===== config.mk =====
export PLATFORM = ihp-sg13g2
export DESIGN_NAME = flaf_trial_sequencer_flat
export DESIGN_NICKNAME = d
export VERILOG_FILES = /design/src/rtl/flaf_trial_sequencer_if.sv /design/src/rtl/flaf_trial_sequencer.sv /design/src/flat_wrapper.sv
export SDC_FILE = /design/constraint.sdc
export NUM_CORES = 1
export LEC_CHECK = 0
export BUFFER_PORTS_ARGS = -buffer_cell sg13g2_buf_2
export CAP_MARGIN = 20
export CELL_PAD_IN_SITES_DETAIL_PLACEMENT = 0
export CELL_PAD_IN_SITES_GLOBAL_PLACEMENT = 1
export CORE_ASPECT_RATIO = 0.9
export CORE_MARGIN = 18
export CORE_UTILIZATION = 40
export DETAILED_ROUTE_END_ITERATION = 10
export PLACE_DENSITY = 0.78
export SYNTH_ARGS = -nofsm -noshare
export SYNTH_HDL_FRONTEND = slang
export SYNTH_SLANG_ARGS = --single-unit

===== constraint.sdc =====
create_clock -name clk -period 6.55 [get_ports clk]
set_input_delay 0.3275 -clock clk [delete_from_list [all_inputs] [get_ports clk]]
set_output_delay 0.3275 -clock clk [all_outputs]
set_load 0.01 [all_outputs]

===== src/rtl/flaf_trial_sequencer_if.sv =====
// Signal bundle between the trial sequencer and its environment:
// run control, sample memory, filter under test, capture port and run status.
interface flaf_trial_sequencer_if #(
    parameter int WIDTH   = 16,
    parameter int AW      = 15,
    parameter int LAT_W   = 4,
    parameter int TRIAL_W = 8,
    parameter int ACC_W   = 48
);
    logic                start;
    logic                abort;
    logic [AW:0]         cfg_n;
    logic [TRIAL_W-1:0]  cfg_trials;
    logic [LAT_W-1:0]    cfg_lat;
    logic                mem_rd;
    logic [AW-1:0]       mem_addr;
    logic [TRIAL_W-1:0]  mem_trial;
    logic [WIDTH-1:0]    mem_x;
    logic [WIDTH-1:0]    mem_d;
    logic                flt_reset;
    logic                flt_valid;
    logic [WIDTH-1:0]    flt_x;
    logic [WIDTH-1:0]    flt_d;
    logic [WIDTH-1:0]    flt_error;
    logic                cap_we;
    logic [AW-1:0]       cap_addr;
    logic [WIDTH-1:0]    cap_data;
    logic [ACC_W-1:0]    sse;
    logic                sse_valid;
    logic [TRIAL_W-1:0]  trial_idx;
    logic                busy;
    logic                done;

    // The sequencer is the master; memory, filter and host form the slave side.
    modport master (
        input  start, abort, cfg_n, cfg_trials, cfg_lat, mem_x, mem_d, flt_error,
        output mem_rd, mem_addr, mem_trial, flt_reset, flt_valid, flt_x, flt_d,
               cap_we, cap_addr, cap_data, sse, sse_valid, trial_idx, busy, done
    );

    modport slave (
        output start, abort, cfg_n, cfg_trials, cfg_lat, mem_x, mem_d, flt_error,
        input  mem_rd, mem_addr, mem_trial, flt_reset, flt_valid, flt_x, flt_d,
               cap_we, cap_addr, cap_data, sse, sse_valid, trial_idx, busy, done
    );
endinterface


===== src/rtl/flaf_trial_sequencer.sv =====
// Multi-trial stimulus/capture engine for functional-link adaptive filters:
// streams x/d samples, resets the filter between trials, captures aligned error and its SSE.
module flaf_trial_sequencer #(
    parameter int WIDTH   = 16,
    parameter int AW      = 15,
    parameter int LAT_W   = 4,
    parameter int TRIAL_W = 8,
    parameter int ACC_W   = 48
) (
    input  logic                    clk,
    input  logic                    reset,
    flaf_trial_sequencer_if.master  bus
);
    localparam int CW    = AW + 2;
    localparam int SQ_W  = 2 * WIDTH;
    localparam int SUM_W = ((ACC_W > SQ_W) ? ACC_W : SQ_W) + 1;
    localparam logic [AW:0]       N_MIN   = (AW+1)'(2);
    localparam logic [AW:0]       N_MAX   = {1'b1, {AW{1'b0}}};
    localparam logic [ACC_W-1:0]  ACC_MAX = '1;

    typedef enum logic [2:0] {IDLE, FRST, PREF, STREAM, FLUSH, REPORT, DONE} state_t;

    state_t              r_state;
    logic [AW:0]         r_n;
    logic [TRIAL_W-1:0]  r_trials;
    logic [TRIAL_W-1:0]  r_trialIdx;
    logic [LAT_W-1:0]    r_lat;
    logic                r_frstCnt;
    logic [CW-1:0]       r_c;
    logic [ACC_W-1:0]    r_acc;
    logic [ACC_W-1:0]    r_sse;
    logic                r_memRd;
    logic [AW-1:0]       r_memAddr;
    logic                r_fltReset;
    logic                r_fltValid;
    logic [WIDTH-1:0]    r_fltX;
    logic [WIDTH-1:0]    r_fltD;
    logic                r_capWe;
    logic [AW-1:0]       r_capAddr;
    logic                r_sseValid;
    logic                r_busy;
    logic                r_done;

    logic [AW:0]              w_nClamp;
    logic [CW-1:0]            w_cNext;
    logic [CW-1:0]            w_nExt;
    logic [CW-1:0]            w_latExt;
    logic [CW-1:0]            w_last;
    logic [TRIAL_W:0]         w_trialNext;
    logic signed [SQ_W-1:0]   w_errExt;
    logic signed [SQ_W-1:0]   w_sq;
    logic [SUM_W-1:0]         w_sum;
    logic [ACC_W-1:0]         w_accNext;

    assign w_nClamp    = (bus.cfg_n < N_MIN) ? N_MIN : ((bus.cfg_n > N_MAX) ? N_MAX : bus.cfg_n);
    assign w_cNext     = r_c + CW'(1);
    assign w_nExt      = CW'(r_n);
    assign w_latExt    = CW'(r_lat);
    assign w_last      = w_nExt + w_latExt - CW'(1);
    assign w_trialNext = {1'b0, r_trialIdx} + (TRIAL_W+1)'(1);

    // Squared error is non-negative, so the sum is taken unsigned and clamped rather than wrapped.
    assign w_errExt  = SQ_W'($signed(bus.flt_error));
    assign w_sq      = w_errExt * w_errExt;
    assign w_sum     = SUM_W'(r_acc) + SUM_W'($unsigned(w_sq));
    assign w_accNext = (w_sum > SUM_W'(ACC_MAX)) ? ACC_MAX : w_sum[ACC_W-1:0];

    // Counter r_c is the stream/flush cycle index; every output is set one edge ahead of its cycle.
    always_ff @(posedge clk or negedge reset) begin
        if (!reset) begin
            r_state    <= IDLE;
            r_n        <= '0;
            r_trials   <= '0;
            r_trialIdx <= '0;
            r_lat      <= '0;
            r_frstCnt  <= 1'b0;
            r_c        <= '0;
            r_acc      <= '0;
            r_sse      <= '0;
            r_memRd    <= 1'b0;
            r_memAddr  <= '0;
            r_fltReset <= 1'b1;
            r_fltValid <= 1'b0;
            r_fltX     <= '0;
            r_fltD     <= '0;
            r_capWe    <= 1'b0;
            r_capAddr  <= '0;
            r_sseValid <= 1'b0;
            r_busy     <= 1'b0;
            r_done     <= 1'b0;
        end else begin
            r_sseValid <= 1'b0;
            r_done     <= 1'b0;
            if (bus.abort) begin
                r_state    <= IDLE;
                r_fltReset <= 1'b1;
                r_fltValid <= 1'b0;
                r_capWe    <= 1'b0;
                r_memRd    <= 1'b0;
                r_busy     <= 1'b0;
            end else begin
                case (r_state)
                    IDLE: begin
                        if (bus.start) begin
                            r_n        <= w_nClamp;
                            r_trials   <= (bus.cfg_trials == '0) ? TRIAL_W'(1) : bus.cfg_trials;
                            r_lat      <= bus.cfg_lat;
                            r_trialIdx <= '0;
                            r_frstCnt  <= 1'b0;
                            r_busy     <= 1'b1;
                            r_state    <= FRST;
                        end
                    end
                    FRST: begin
                        r_acc <= '0;
                        if (r_frstCnt) begin
                            r_state    <= PREF;
                            r_fltReset <= 1'b0;
                            r_memRd    <= 1'b1;
                            r_memAddr  <= '0;
                        end else begin
                            r_frstCnt <= 1'b1;
                        end
                    end
                    PREF: begin
                        r_fltX     <= bus.mem_x;
                        r_fltD     <= bus.mem_d;
                        r_c        <= '0;
                        r_fltValid <= 1'b1;
                        r_memRd    <= 1'b1;
                        r_memAddr  <= AW'(1);
                        r_capWe    <= (r_lat == '0);
                        r_capAddr  <= '0;
                        r_state    <= STREAM;
                    end
                    STREAM, FLUSH: begin
                        if (r_memRd) begin
                            r_fltX <= bus.mem_x;
                            r_fltD <= bus.mem_d;
                        end
                        if (r_capWe) begin
                            r_acc <= w_accNext;
                        end
                        if (r_c == w_last) begin
                            r_state    <= REPORT;
                            r_fltValid <= 1'b0;
                            r_capWe    <= 1'b0;
                            r_memRd    <= 1'b0;
                            r_sse      <= r_capWe ? w_accNext : r_acc;
                            r_sseValid <= 1'b1;
                        end else begin
                            r_c       <= w_cNext;
                            r_state   <= (w_cNext < w_nExt) ? STREAM : FLUSH;
                            r_memRd   <= ((w_cNext + CW'(1)) < w_nExt);
                            r_memAddr <= AW'(w_cNext + CW'(1));
                            r_capWe   <= (w_cNext >= w_latExt);
                            r_capAddr <= AW'(w_cNext - w_latExt);
                        end
                    end
                    REPORT: begin
                        if (w_trialNext < {1'b0, r_trials}) begin
                            r_trialIdx <= w_trialNext[TRIAL_W-1:0];
                            r_frstCnt  <= 1'b0;
                            r_fltReset <= 1'b1;
                            r_state    <= FRST;
                        end else begin
                            r_done  <= 1'b1;
                            r_state <= DONE;
                        end
                    end
                    DONE: begin
                        r_busy     <= 1'b0;
                        r_fltReset <= 1'b1;
                        r_state    <= IDLE;
                    end
                    default: r_state <= IDLE;
                endcase
            end
        end
    end

    assign bus.mem_rd    = r_memRd;
    assign bus.mem_addr  = r_memAddr;
    assign bus.mem_trial = r_trialIdx;
    assign bus.flt_reset = r_fltReset;
    assign bus.flt_valid = r_fltValid;
    assign bus.flt_x     = r_fltX;
    assign bus.flt_d     = r_fltD;
    assign bus.cap_we    = r_capWe;
    assign bus.cap_addr  = r_capAddr;
    assign bus.cap_data  = r_capWe ? bus.flt_error : '0;
    assign bus.sse       = r_sse;
    assign bus.sse_valid = r_sseValid;
    assign bus.trial_idx = r_trialIdx;
    assign bus.busy      = r_busy;
    assign bus.done      = r_done;
endmodule


===== src/flat_wrapper.sv =====
// flat-port wrapper written by rule: the top's interface ports become plain ports
module flaf_trial_sequencer_flat 
#(
    parameter int WIDTH   = 16,
    parameter int AW      = 15,
    parameter int LAT_W   = 4,
    parameter int TRIAL_W = 8,
    parameter int ACC_W   = 48
)
  (clk, reset, bus_start, bus_abort, bus_cfg_n, bus_cfg_trials, bus_cfg_lat, bus_mem_x, bus_mem_d, bus_flt_error, bus_mem_rd, bus_mem_addr, bus_mem_trial, bus_flt_reset, bus_flt_valid, bus_flt_x, bus_flt_d, bus_cap_we, bus_cap_addr, bus_cap_data, bus_sse, bus_sse_valid, bus_trial_idx, bus_busy, bus_done);
  flaf_trial_sequencer_if #(.WIDTH(WIDTH), .AW(AW), .LAT_W(LAT_W), .TRIAL_W(TRIAL_W), .ACC_W(ACC_W)) bus_i ();
  input  logic clk;
  input  logic reset;
  input wire logic [$bits(bus_i.start)-1:0] bus_start;
  input wire logic [$bits(bus_i.abort)-1:0] bus_abort;
  input wire logic [$bits(bus_i.cfg_n)-1:0] bus_cfg_n;
  input wire logic [$bits(bus_i.cfg_trials)-1:0] bus_cfg_trials;
  input wire logic [$bits(bus_i.cfg_lat)-1:0] bus_cfg_lat;
  input wire logic [$bits(bus_i.mem_x)-1:0] bus_mem_x;
  input wire logic [$bits(bus_i.mem_d)-1:0] bus_mem_d;
  input wire logic [$bits(bus_i.flt_error)-1:0] bus_flt_error;
  output wire logic [$bits(bus_i.mem_rd)-1:0] bus_mem_rd;
  output wire logic [$bits(bus_i.mem_addr)-1:0] bus_mem_addr;
  output wire logic [$bits(bus_i.mem_trial)-1:0] bus_mem_trial;
  output wire logic [$bits(bus_i.flt_reset)-1:0] bus_flt_reset;
  output wire logic [$bits(bus_i.flt_valid)-1:0] bus_flt_valid;
  output wire logic [$bits(bus_i.flt_x)-1:0] bus_flt_x;
  output wire logic [$bits(bus_i.flt_d)-1:0] bus_flt_d;
  output wire logic [$bits(bus_i.cap_we)-1:0] bus_cap_we;
  output wire logic [$bits(bus_i.cap_addr)-1:0] bus_cap_addr;
  output wire logic [$bits(bus_i.cap_data)-1:0] bus_cap_data;
  output wire logic [$bits(bus_i.sse)-1:0] bus_sse;
  output wire logic [$bits(bus_i.sse_valid)-1:0] bus_sse_valid;
  output wire logic [$bits(bus_i.trial_idx)-1:0] bus_trial_idx;
  output wire logic [$bits(bus_i.busy)-1:0] bus_busy;
  output wire logic [$bits(bus_i.done)-1:0] bus_done;
  assign bus_i.start = bus_start;
  assign bus_i.abort = bus_abort;
  assign bus_i.cfg_n = bus_cfg_n;
  assign bus_i.cfg_trials = bus_cfg_trials;
  assign bus_i.cfg_lat = bus_cfg_lat;
  assign bus_i.mem_x = bus_mem_x;
  assign bus_i.mem_d = bus_mem_d;
  assign bus_i.flt_error = bus_flt_error;
  assign bus_mem_rd = bus_i.mem_rd;
  assign bus_mem_addr = bus_i.mem_addr;
  assign bus_mem_trial = bus_i.mem_trial;
  assign bus_flt_reset = bus_i.flt_reset;
  assign bus_flt_valid = bus_i.flt_valid;
  assign bus_flt_x = bus_i.flt_x;
  assign bus_flt_d = bus_i.flt_d;
  assign bus_cap_we = bus_i.cap_we;
  assign bus_cap_addr = bus_i.cap_addr;
  assign bus_cap_data = bus_i.cap_data;
  assign bus_sse = bus_i.sse;
  assign bus_sse_valid = bus_i.sse_valid;
  assign bus_trial_idx = bus_i.trial_idx;
  assign bus_busy = bus_i.busy;
  assign bus_done = bus_i.done;
  flaf_trial_sequencer #(.WIDTH(WIDTH), .AW(AW), .LAT_W(LAT_W), .TRIAL_W(TRIAL_W), .ACC_W(ACC_W)) u_core (.clk(clk), .reset(reset), .bus(bus_i));
endmodule

==> metrics.txt, run 1 <==
status finished clean; Post-synth top flop dfrbpq_1; HP Class input port to flop; final setup fails 0; H-Tree Depth 2; peak supply drop 15800 uV; initial antenna violation count 0; setup slack after layout 0.424 ns; full die area 157000 sq um; First-pass DRT Iterations 5; r2r worst-path depth 34; fraction of layout cells with a size suffix above 1 7.38%; Syn Std Cell Area 52000 sq um; clock buffer depth 3; worst skew pair latency 0.26 ns; Post-Route WL 120 mm; Tapcells 0; Clock Sinks 222; routed len/inst 27.5 um; leakage 4.95 uW; Cell Pwr Density 189 nW/um^2; Initial Utilization 40.3%; Setup crit start bus_flt_error[5]; Vias 28400; max frequency 163 MHz; max-fanout violation count 0; CP arrival 6.27 ns; worst hold start bus_abort; crit path max fanout 8; register area share after synthesis 20.9%; crit path max-delay cell type o21ai_1; Setup CP Type input port to flop; number of distinct library cells after synthesis 37; DP Area 51400 sq um; Remaining DRCs 0; Yosys reg bits 222; Vias/cell 6.53; TritonCTS Buffers 33; gr usage total 9.51%; row count 90; non-filler cells, final 4350; start of the worst register-to-register path u_core.r_acc[0]$_DFFE_PN0P_; I/O Buffers 228; setup TNS 0 ns; die height 378 um; CTS tree built; hold buffers post-CTS 0; fin crit share 93.5%; CORE AREA 129000 sq um; CP endpoint kind flop; most frequent cells in the layout o21ai_1 (441), nand2_1 (394), xnor2_1 (388), nor2_1 (365), buf_1 (354); Setup crit start kind input port; reg2reg setup slack 1.35 ns; Syn-to-layout area delta 2.17%; # placed instances 4295; clk_skew 0.00943 ns; Tot Pwr 10000 uW; wire length on Metal2 60.7 mm; r2r endpoint u_core.bus.sse[15]$_DFFE_PN0P_; nets@finish 4431; hold depth 2; first-pass GRT wire length 186 mm; most common cell after layout, fill and taps aside o21ai_1; Detail Route Antenna Nets 0; Final Critical Period 6.13 ns; CP required 6.69 ns; pre-CTS setup slack 0.0157 ns; Ys Warns 1; Slew Limit Fails 0; root buffer cell buf_16; relative slew slack 80.1%; Gate Count Post-Synth 4270; DR iter-0 viols 1564; CP peak stage delay 0.36 ns; Hold Fails Final Rpt 0; vias in the first global route 28100; io pins 229; HPWL Detailed 98.2 mm; WL Metal4 3.22 mm; Ant. Diodes 0; Metal3 WL post-DR 55.9 mm; Chip Width 416 um; GPL Wtd Cong 0.487; pin count of the biggest net entering global routing 9; Worst-Margin Slew 0.500 ns; Post-Syn Nets 4350; Finished Cell Area 53100 sq um; Worst-path clk slew 0.03 ns; Max Cap Violations 0; Hold Path End u_core.bus.mem_rd$_DFFE_PN0P_; Overflow after GRT 0; Synth Area per Inst 12.2 sq um
==> report_power, final <==
part | switching, uW | internal, uW | total, uW
Sequential | 108 | 2090 | 2200
Clock | 414 | 734 | 1150
Combinational | 4020 | 2670 | 6690
==> stage by stage <==
stage               hold slack, ns  utilization (%)
floorplan                    0.270                -
global placement             0.272             39.8
detailed placement           0.277             39.8
CTS                          0.196             41.0
global route                 0.197             41.1
finish                       0.232             41.1
==> cell usage after synthesis, types with 100 or more instances <==
cell      count  area, sq um
and2_1      109          989
dfrbpq_1    222        10900
nor3_1      100          907
a22oi_1     132         1430
mux2_1      123         2230
nand2_1     394         2860
nand3_1     131         1190
o21ai_1     441         4000
xor2_1      166         2410
buf_1       396         2870
inv_1       149          811
a21o_1      120         1520
nor2_1      365         2650
a21oi_1     307         2790
xnor2_1     388         5630
==> timing repair <==
| item | in CTS | in global routing |
|---|---|---|
| setup buffers | 0 | 21 |
| setup endpoints to repair | 0 | 82 |
| resized for setup | 0 | 3 |
==> worst max-delay path by stage <==
| stage | end |
|---|---|
| after floorplan | u_core.bus.sse[7]$_DFFE_PN0P_ |
| after global placement | u_core.bus.sse[11]$_DFFE_PN0P_ |
| after CTS | u_core.bus.sse[11]$_DFFE_PN0P_ |
| after global routing | u_core.bus.sse[15]$_DFFE_PN0P_ |
| after detailed placement | u_core.bus.sse[15]$_DFFE_PN0P_ |
| final | u_core.bus.sse[15]$_DFFE_PN0P_ |
==> logic make-up (layout without fill, tap and decap cells) <==
logic type | Yosys count | in the layout | synth area share [%]
mux | 124 | 124 | 4.37
simple gates | 1585 | 1585 | 26.7
compound gates | 1084 | 1084 | 21.1
flops | 222 | 222 | 20.9
buf+inv | 701 | 781 | 11.5
xor+xnor | 554 | 554 | 15.5
==> worst max-delay path, delay by kind of cell <==
kind / cells / cell delay, ns
xor+xnor: 8 / 1.46
buf+inv: 7 / 1.05
simple gates: 8 / 1.05
mux: 1 / 0.14
compound gates: 14 / 2.26
==> layer usage <==
layer | GRT usage (%) | share of wire, % | up-vias
Metal1 | - | - | 14700
Metal2 | 22.1 | 51 | 13200
Metal3 | 16.4 | 47 | 571
Metal5 | 0 | 0.00083 | -
Metal4 | 0.0925 | 2.7 | 2
==> cell type report <==
class,count,area [sq um]
Multi-Input combinational cell,3347,35100
Timing Repair Buffer,597,4780
Clock inverter,1,7.26
Fill cell,8377,76100
Clock buffer,33,1500
Sequential cell,222,10900
Inverter,150,818
==> state kept, by name (all words and copies together) (netlist names), 3 cells and up <==
register,flops
u_core.bus.mem_addr,15
u_core.bus.mem_trial,8
u_core.bus.cap_addr,15
u_core.r_state,3
u_core.r_acc,48
u_core.bus.sse,48
u_core.bus.flt_d,16
u_core.r_n,16
u_core.r_trials,8
u_core.r_lat,4
u_core.bus.flt_x,16
u_core.r_c,17
No activity file was read; power rests on OpenSTA's default activity.
==> inputs of run 2 (changes only) <==
--- a/config.mk
+++ b/config.mk
@@ -5,6 +5,7 @@
 export SDC_FILE = /design/constraint.sdc
 export NUM_CORES = 1
 export LEC_CHECK = 0
+export ABC_AREA = 1
 export BUFFER_PORTS_ARGS = -buffer_cell sg13g2_buf_2
 export CAP_MARGIN = 20
 export CELL_PAD_IN_SITES_DETAIL_PLACEMENT = 0
@@ -13,7 +14,7 @@
 export CORE_MARGIN = 18
 export CORE_UTILIZATION = 40
 export DETAILED_ROUTE_END_ITERATION = 10
-export PLACE_DENSITY = 0.78
+export PLACE_DENSITY = 0.79
 export SYNTH_ARGS = -nofsm -noshare
 export SYNTH_HDL_FRONTEND = slang
 export SYNTH_SLANG_ARGS = --single-unit
==> constraint.sdc (replaced) <==
create_clock -name clk -period 6.5 [get_ports clk]
set_input_delay 0.325 -clock clk [delete_from_list [all_inputs] [get_ports clk]]
set_output_delay 0.325 -clock clk [all_outputs]
set_load 0.01 [all_outputs]
==> run 2 against run 1 <==
Effect of this change: global-route usage is 0.79 points lower; worst setup slack better by 0.35 ns; cell area is 17% lower; wire length is 26% lower; critical path type unchanged.
==> metrics.txt, run 2 <==
Syn Std Cell Area 41600 sq um (-20%); register area share after synthesis 26.1% (+5.2 points); hold buffers post-CTS 0 (unchanged); DR iter-0 viols 913 (-42%); vias in the first global route 21500 (-23%); crit path max-delay cell type nand2_1; CP endpoint kind flop; Setup crit start kind input port; Remaining DRCs 0 (unchanged); clk_skew 0.00471 ns (-0.00472 ns); Ant. Diodes 0 (unchanged); TritonCTS Buffers 33 (unchanged); CP most frequent cell xor2_1; Worst-path clk slew 0.03 ns (about the same); Post-Route WL 88.6 mm (-26%); WL Metal4 1.83 mm (-43%); Metal3 Resource Use GR 14.0% (-2.3 points); CTS tree built; Setup CP Type input port to flop; Post-Syn Nets 3574 (-18%); main combinational cell family by area after synthesis simple AND/OR/NAND/NOR gates; worst skew pair latency 0.25 ns (about the same); H-Tree Depth 2 (unchanged); Worst-Margin Slew 0.514 ns (+0.0145 ns); Clock Sinks 222 (unchanged); Tapcells 0 (unchanged); nets@finish 3819 (-14%); First-pass DRT Iterations 4 (-1); full die area 129000 sq um (-18%); gr usage total 8.72% (-0.79 points); unrepaired setup endpoints after global routing false; xor and xnor area share after synthesis 17.3% (+1.9 points); Initial Utilization 40.5% (+0.30 points); Yosys reg bits 222 (unchanged); post-synthesis simple-gate area fraction 30.6% (+3.9 points); Detail Route Antenna Nets 0 (unchanged); row count 80 (-11%); most common cell in the netlist nand2_1; number of distinct library cells after synthesis 36 (-2.7%); area leader, netlist dfrbpq_1; Top Usage Layer GRT Metal2; Ys Warns 1 (unchanged); max frequency 175 MHz; CP peak stage delay 0.26 ns (-0.10 ns); max-fanout violation count 0 (unchanged); first-pass GRT wire length 137 mm (-26%); Metal4 Track Usage GR 0% (-0.093 points); CORE AREA 103000 sq um (-21%); Slew Limit Fails 0 (unchanged); Synth Area per Inst 11.9 sq um (-2.2%); setup TNS 0 ns (unchanged); HPWL Detailed 75.0 mm (-24%); largest delay contributor family on the critical path simple AND/OR/NAND/NOR gates; crit path max fanout 8 (unchanged); initial antenna violation count 0 (unchanged); Overflow after GRT 0 (unchanged); final setup fails 0 (unchanged); routed len/inst 23.7 um (-14%); post_cts resized 0 (unchanged); status finished clean; Final Critical Period 5.73 ns; postcts setup bufs 0 (unchanged); Max Cap Violations 0 (unchanged); io pins 229 (unchanged); Metal2 usage 21.6% (-0.46 points); # fillers 6687 (-20%); Hold Fails Final Rpt 0 (unchanged); complex-gate fraction of the synthesized area 13.1% (-8.0 points); relative slew slack 79.5% (-0.58 points); Synth top area share 26.1% (+5.2 points); Chip Width 376 um (-9.6%); Vias/cell 5.70 (-13%); CP required 6.63 ns (-0.06 ns); crit path buf inv count 8 (+1); die height 342 um (-9.5%); most common cell after layout, fill and taps aside nand2_1; HP Class input port to flop; most frequent cells in the layout nand2_1 (575), inv_1 (436), nor2_1 (320), xnor2_1 (318), o21ai_1 (246); clock buffer depth 3 (unchanged); root buffer cell buf_16; pin count of the biggest net entering global routing 9 (unchanged); Syn-to-layout area delta 6.51%; wire length on Metal2 48.7 mm (-20%); fin crit share 88.1%; fraction of layout cells with a size suffix above 1 11.3% (+4.0 points); most instantiated cells after synthesis nand2_1 (575), inv_1 (436), nor2_1 (320), xnor2_1 (318), o21ai_1 (246); Gate Count Post-Synth 3494 (-18%); Vias 21300 (-25%); Post-synth top flop dfrbpq_1; CP arrival 5.86 ns (-0.41 ns); I/O Buffers 228 (unchanged); Metal3 WL post-DR 38.0 mm (-32%); mux cell area share after synthesis 2.14% (-2.2 points); GPL Wtd Cong 0.479 (-1.6%); largest cells by area after synthesis dfrbpq_1 (26%), xnor2_1 (11%), nand2_1 (10%)
run 2: cell types whose count changed after synthesis, sizes merged, moves of 83 or more:
cell,change
buf,-384
o21ai,-195
nand3,+83
inv,+303
nand2,+284
a21o,-87
a22oi,-90
run 2: final cells by class:
cell class                      count  area [sq um]  area share [%]
Multi-Input combinational cell   2652         26300            59.3
Inverter                          453          2520            5.68
Timing Repair Buffer              377          3150            7.11
Clock buffer                       33          1500            3.38
Clock inverter                      1          7.26          0.0164
Sequential cell                   222         10900            24.5
run 2: metrics by stage:
step	hold WS [ns]	instances	instance area [sq um]	worst slack (ns)	utilization (%)
floorplan	0.268	3494	41600	1.99	-
global placement	0.278	3704	42800	0.542	41.7
detailed placement	0.282	3704	42800	0.559	41.7
CTS	0.218	3738	44300	0.839	43.2
global route	0.224	3738	44300	0.122	43.2
finish	0.255	3738	44300	0.771	43.2
run 2: path summary, 6_finish.rpt:
check,startpoint,endpoint,slack [ns],depth (start not counted)
max in group asynchronous,reset,u_core.bus.sse[28]$_DFFE_PN0P_,4.90,6
worst min register to register,u_core.bus.sse[39]$_DFFE_PN0P_,u_core.bus.sse[39]$_DFFE_PN0P_,0.29,2
min in group asynchronous,reset,u_core.bus.mem_trial[4]$_DFFE_PN0P_,0.35,1
worst max-delay path,bus_flt_error[15],u_core.bus.sse[29]$_DFFE_PN0P_,0.77,43
worst min-delay path,bus_cfg_n[0],u_core.r_n[0]$_DFFE_PN0P_,0.25,3
worst max register to register,u_core.r_acc[1]$_DFFE_PN0P_,u_core.r_acc[45]$_DFFE_PN0P_,2.22,45
run 2: cells by family (layout without fill, tap and decap cells):
kind of cell | Yosys count | in the layout
AO/OA/AOI/OAI | 573 | 573
buffers and inverters | 620 | 864
flip-flops | 222 | 222
XOR/XNOR | 497 | 497
AND/OR/NAND/NOR | 1533 | 1533
multiplexers | 49 | 49
run 2: tightest hold or removal path: stages:
cell,delay [ns]
buf_2,0.06
nand3b_1,0.04
o21ai_1,0.04
run 2: layer usage:
layer / up-vias / share of wire (%)
Metal1: 11600 / -
Metal2: 9442 / 55
Metal3: 254 / 43
Metal4: 6 / 2.1
Metal5: - / 0.067
Power of run 2 is not shown: default switching activity piles up to over one toggle a cycle in this logic, so the estimate is an artifact.
==> inputs of run 3 (changes only) <==
--- a/config.mk
+++ b/config.mk
@@ -12,9 +12,9 @@
 export CELL_PAD_IN_SITES_GLOBAL_PLACEMENT = 1
 export CORE_ASPECT_RATIO = 0.9
 export CORE_MARGIN = 18
-export CORE_UTILIZATION = 40
+export CORE_UTILIZATION = 47
 export DETAILED_ROUTE_END_ITERATION = 10
-export PLACE_DENSITY = 0.79
+export PLACE_DENSITY = 0.9
 export SYNTH_ARGS = -nofsm -noshare
 export SYNTH_HDL_FRONTEND = slang
 export SYNTH_SLANG_ARGS = --single-unit
==> run 3 against run 2 <==
Effect of this change: wire length fell by 2.7%; die area decreased by 13%; largest cell class unchanged; highest routed layer unchanged; critical path depth grew 8; critical endpoint is now u_core.bus.sse[11]$_DFFE_PN0P_; fmax grew 3.6%.
==> metrics.txt, run 3 (synthesized netlist as in run 2, its figures left out) <==
DR iter-0 viols 1054 (+15%); fin crit share 85.0% (-3.1 points); CP required 6.62 ns (about the same); root buffer cell buf_16; post_cts resized 0 (unchanged); most common cell after layout, fill and taps aside nand2_1; nets@finish 3819 (unchanged); Vias/cell 5.74 (+0.60%); CORE AREA 87500 sq um (-15%); clk_skew 0.00854 ns (+0.00384 ns); Chip Width 350 um (-7.0%); gr usage total 9.86% (+1.1 points); CP endpoint kind flop; Tapcells 0 (unchanged); HP Class input port to flop; CP most frequent cell nand2_1; pin count of the biggest net entering global routing 9 (unchanged); status finished clean; Vias 21500 (+0.60%); row count 74 (-7.5%); First-pass DRT Iterations 5 (+1); Ant. Diodes 0 (unchanged); Slew Limit Fails 0 (unchanged); minimum hold slack 0.252 ns (-0.00255 ns); clock buffer depth 3 (unchanged); Final Critical Period 5.53 ns (-0.201 ns); max frequency 181 MHz (+3.6%); vias in the first global route 21700 (+0.71%); Finished Cell Area 44300 sq um (about the same); CP peak stage delay 0.25 ns (about the same); first-pass GRT wire length 136 mm (-0.76%); die height 318 um (-6.9%); full die area 111000 sq um (-13%); postcts setup bufs 0 (unchanged); worst skew pair latency 0.25 ns (about the same); setup TNS 0 ns (unchanged); most frequent cells in the layout nand2_1 (575), inv_1 (436), nor2_1 (320), xnor2_1 (318), o21ai_1 (246); DP Area 42800 sq um (about the same); Worst-path clk slew 0.03 ns (about the same); crit path max-delay cell type nor2_1; fraction of layout cells with a size suffix above 1 11.4% (+0.027 points); unrepaired setup endpoints after global routing false; Multi-input gate area 26300 sq um (unchanged); HPWL Detailed 72.2 mm (-3.7%); Setup crit start kind input port; crit path max fanout 8 (unchanged); Max Cap Violations 0 (unchanged); Hold Fails Final Rpt 0 (unchanged); Initial Utilization 47.5% (+7.0 points); Overflow after GRT 0 (unchanged); hold buffers post-CTS 0 (unchanged); initial antenna violation count 0 (unchanged); TritonCTS Buffers 33 (unchanged); max-fanout violation count 0 (unchanged); final setup fails 0 (unchanged); CTS tree built; Clock Sinks 222 (unchanged); routed len/inst 23.1 um (-2.7%); Post-Route WL 86.2 mm (-2.7%); # fillers 5423 (-19%); H-Tree Depth 2 (unchanged); Syn-to-layout area delta 6.51% (about the same); largest delay contributor family on the critical path simple AND/OR/NAND/NOR gates; Worst-Margin Slew 0.531 ns (+0.0170 ns); Detail Route Antenna Nets 0 (unchanged); Setup CP Type input port to flop; crit path buf inv count 7 (-1); I/O Buffers 228 (unchanged); Remaining DRCs 0 (unchanged); Sequential Area 10900 sq um (unchanged); relative slew slack 78.8% (-0.68 points); GPL Wtd Cong 0.514 (+7.2%); CP arrival 5.65 ns (-0.21 ns); io pins 229 (unchanged)
run 3: cell types whose count changed in the layout (fill, tap and decap cells not counted):
| cell | before | now |
|---|---|---|
| buf_1 | 148 | 147 |
| buf_2 | 229 | 230 |
run 3: per-stage QoR:
stage          cells  utilization (%)  setup WS (ns)
4_1_cts         3738             50.6           1.05
3_3_place_gp    3704             48.9          0.946
3_5_place_dp    3704             48.9          0.767
6_report        3738             50.6          0.972
2_1_floorplan   3494                -           1.99
5_1_grt         3738             50.6          0.297
run 3: final timing paths:
path,from,endpoint,slack [ns],depth (start not counted)
hold reg to reg,u_core.bus.cap_addr[3]$_DFFE_PN0P_,u_core.bus.cap_addr[3]$_DFFE_PN0P_,0.29,2
max in group asynchronous,reset,u_core.bus.cap_addr[8]$_DFFE_PN0P_,4.73,7
min in group asynchronous,reset,u_core.bus.flt_d[0]$_DFFE_PN0P_,0.33,1
setup / recovery,bus_flt_error[12],u_core.bus.sse[11]$_DFFE_PN0P_,0.97,51
hold / removal,bus_cfg_n[8],u_core.r_n[8]$_DFFE_PN0P_,0.25,3
setup reg to reg,u_core.r_acc[1]$_DFFE_PN0P_,u_core.r_acc[10]$_DFFE_PN0P_,2.26,45
run 3: tightest hold or removal path: stages:
cell     delay [ns]
buf_2          0.06
nand2_1        0.04
o21ai_1        0.04
run 3: layer usage:
metal | GRT usage (%) | wire (um)
Metal2 | 23.6 | 45500
Metal3 | 16.4 | 38400
Metal4 | 0.117 | 2220
Metal5 | 0 | 103
run 3: final cells by class:
class | instances | share of cell area [%]
timing repair buffer | 377 | 7.11
sequential | 222 | 24.5
multi-input combinational | 2652 | 59.3
clock inverter | 1 | 0.0164
clock buffer | 33 | 3.38
inverter | 453 | 5.68
Power of run 3 is left out for the same reason.
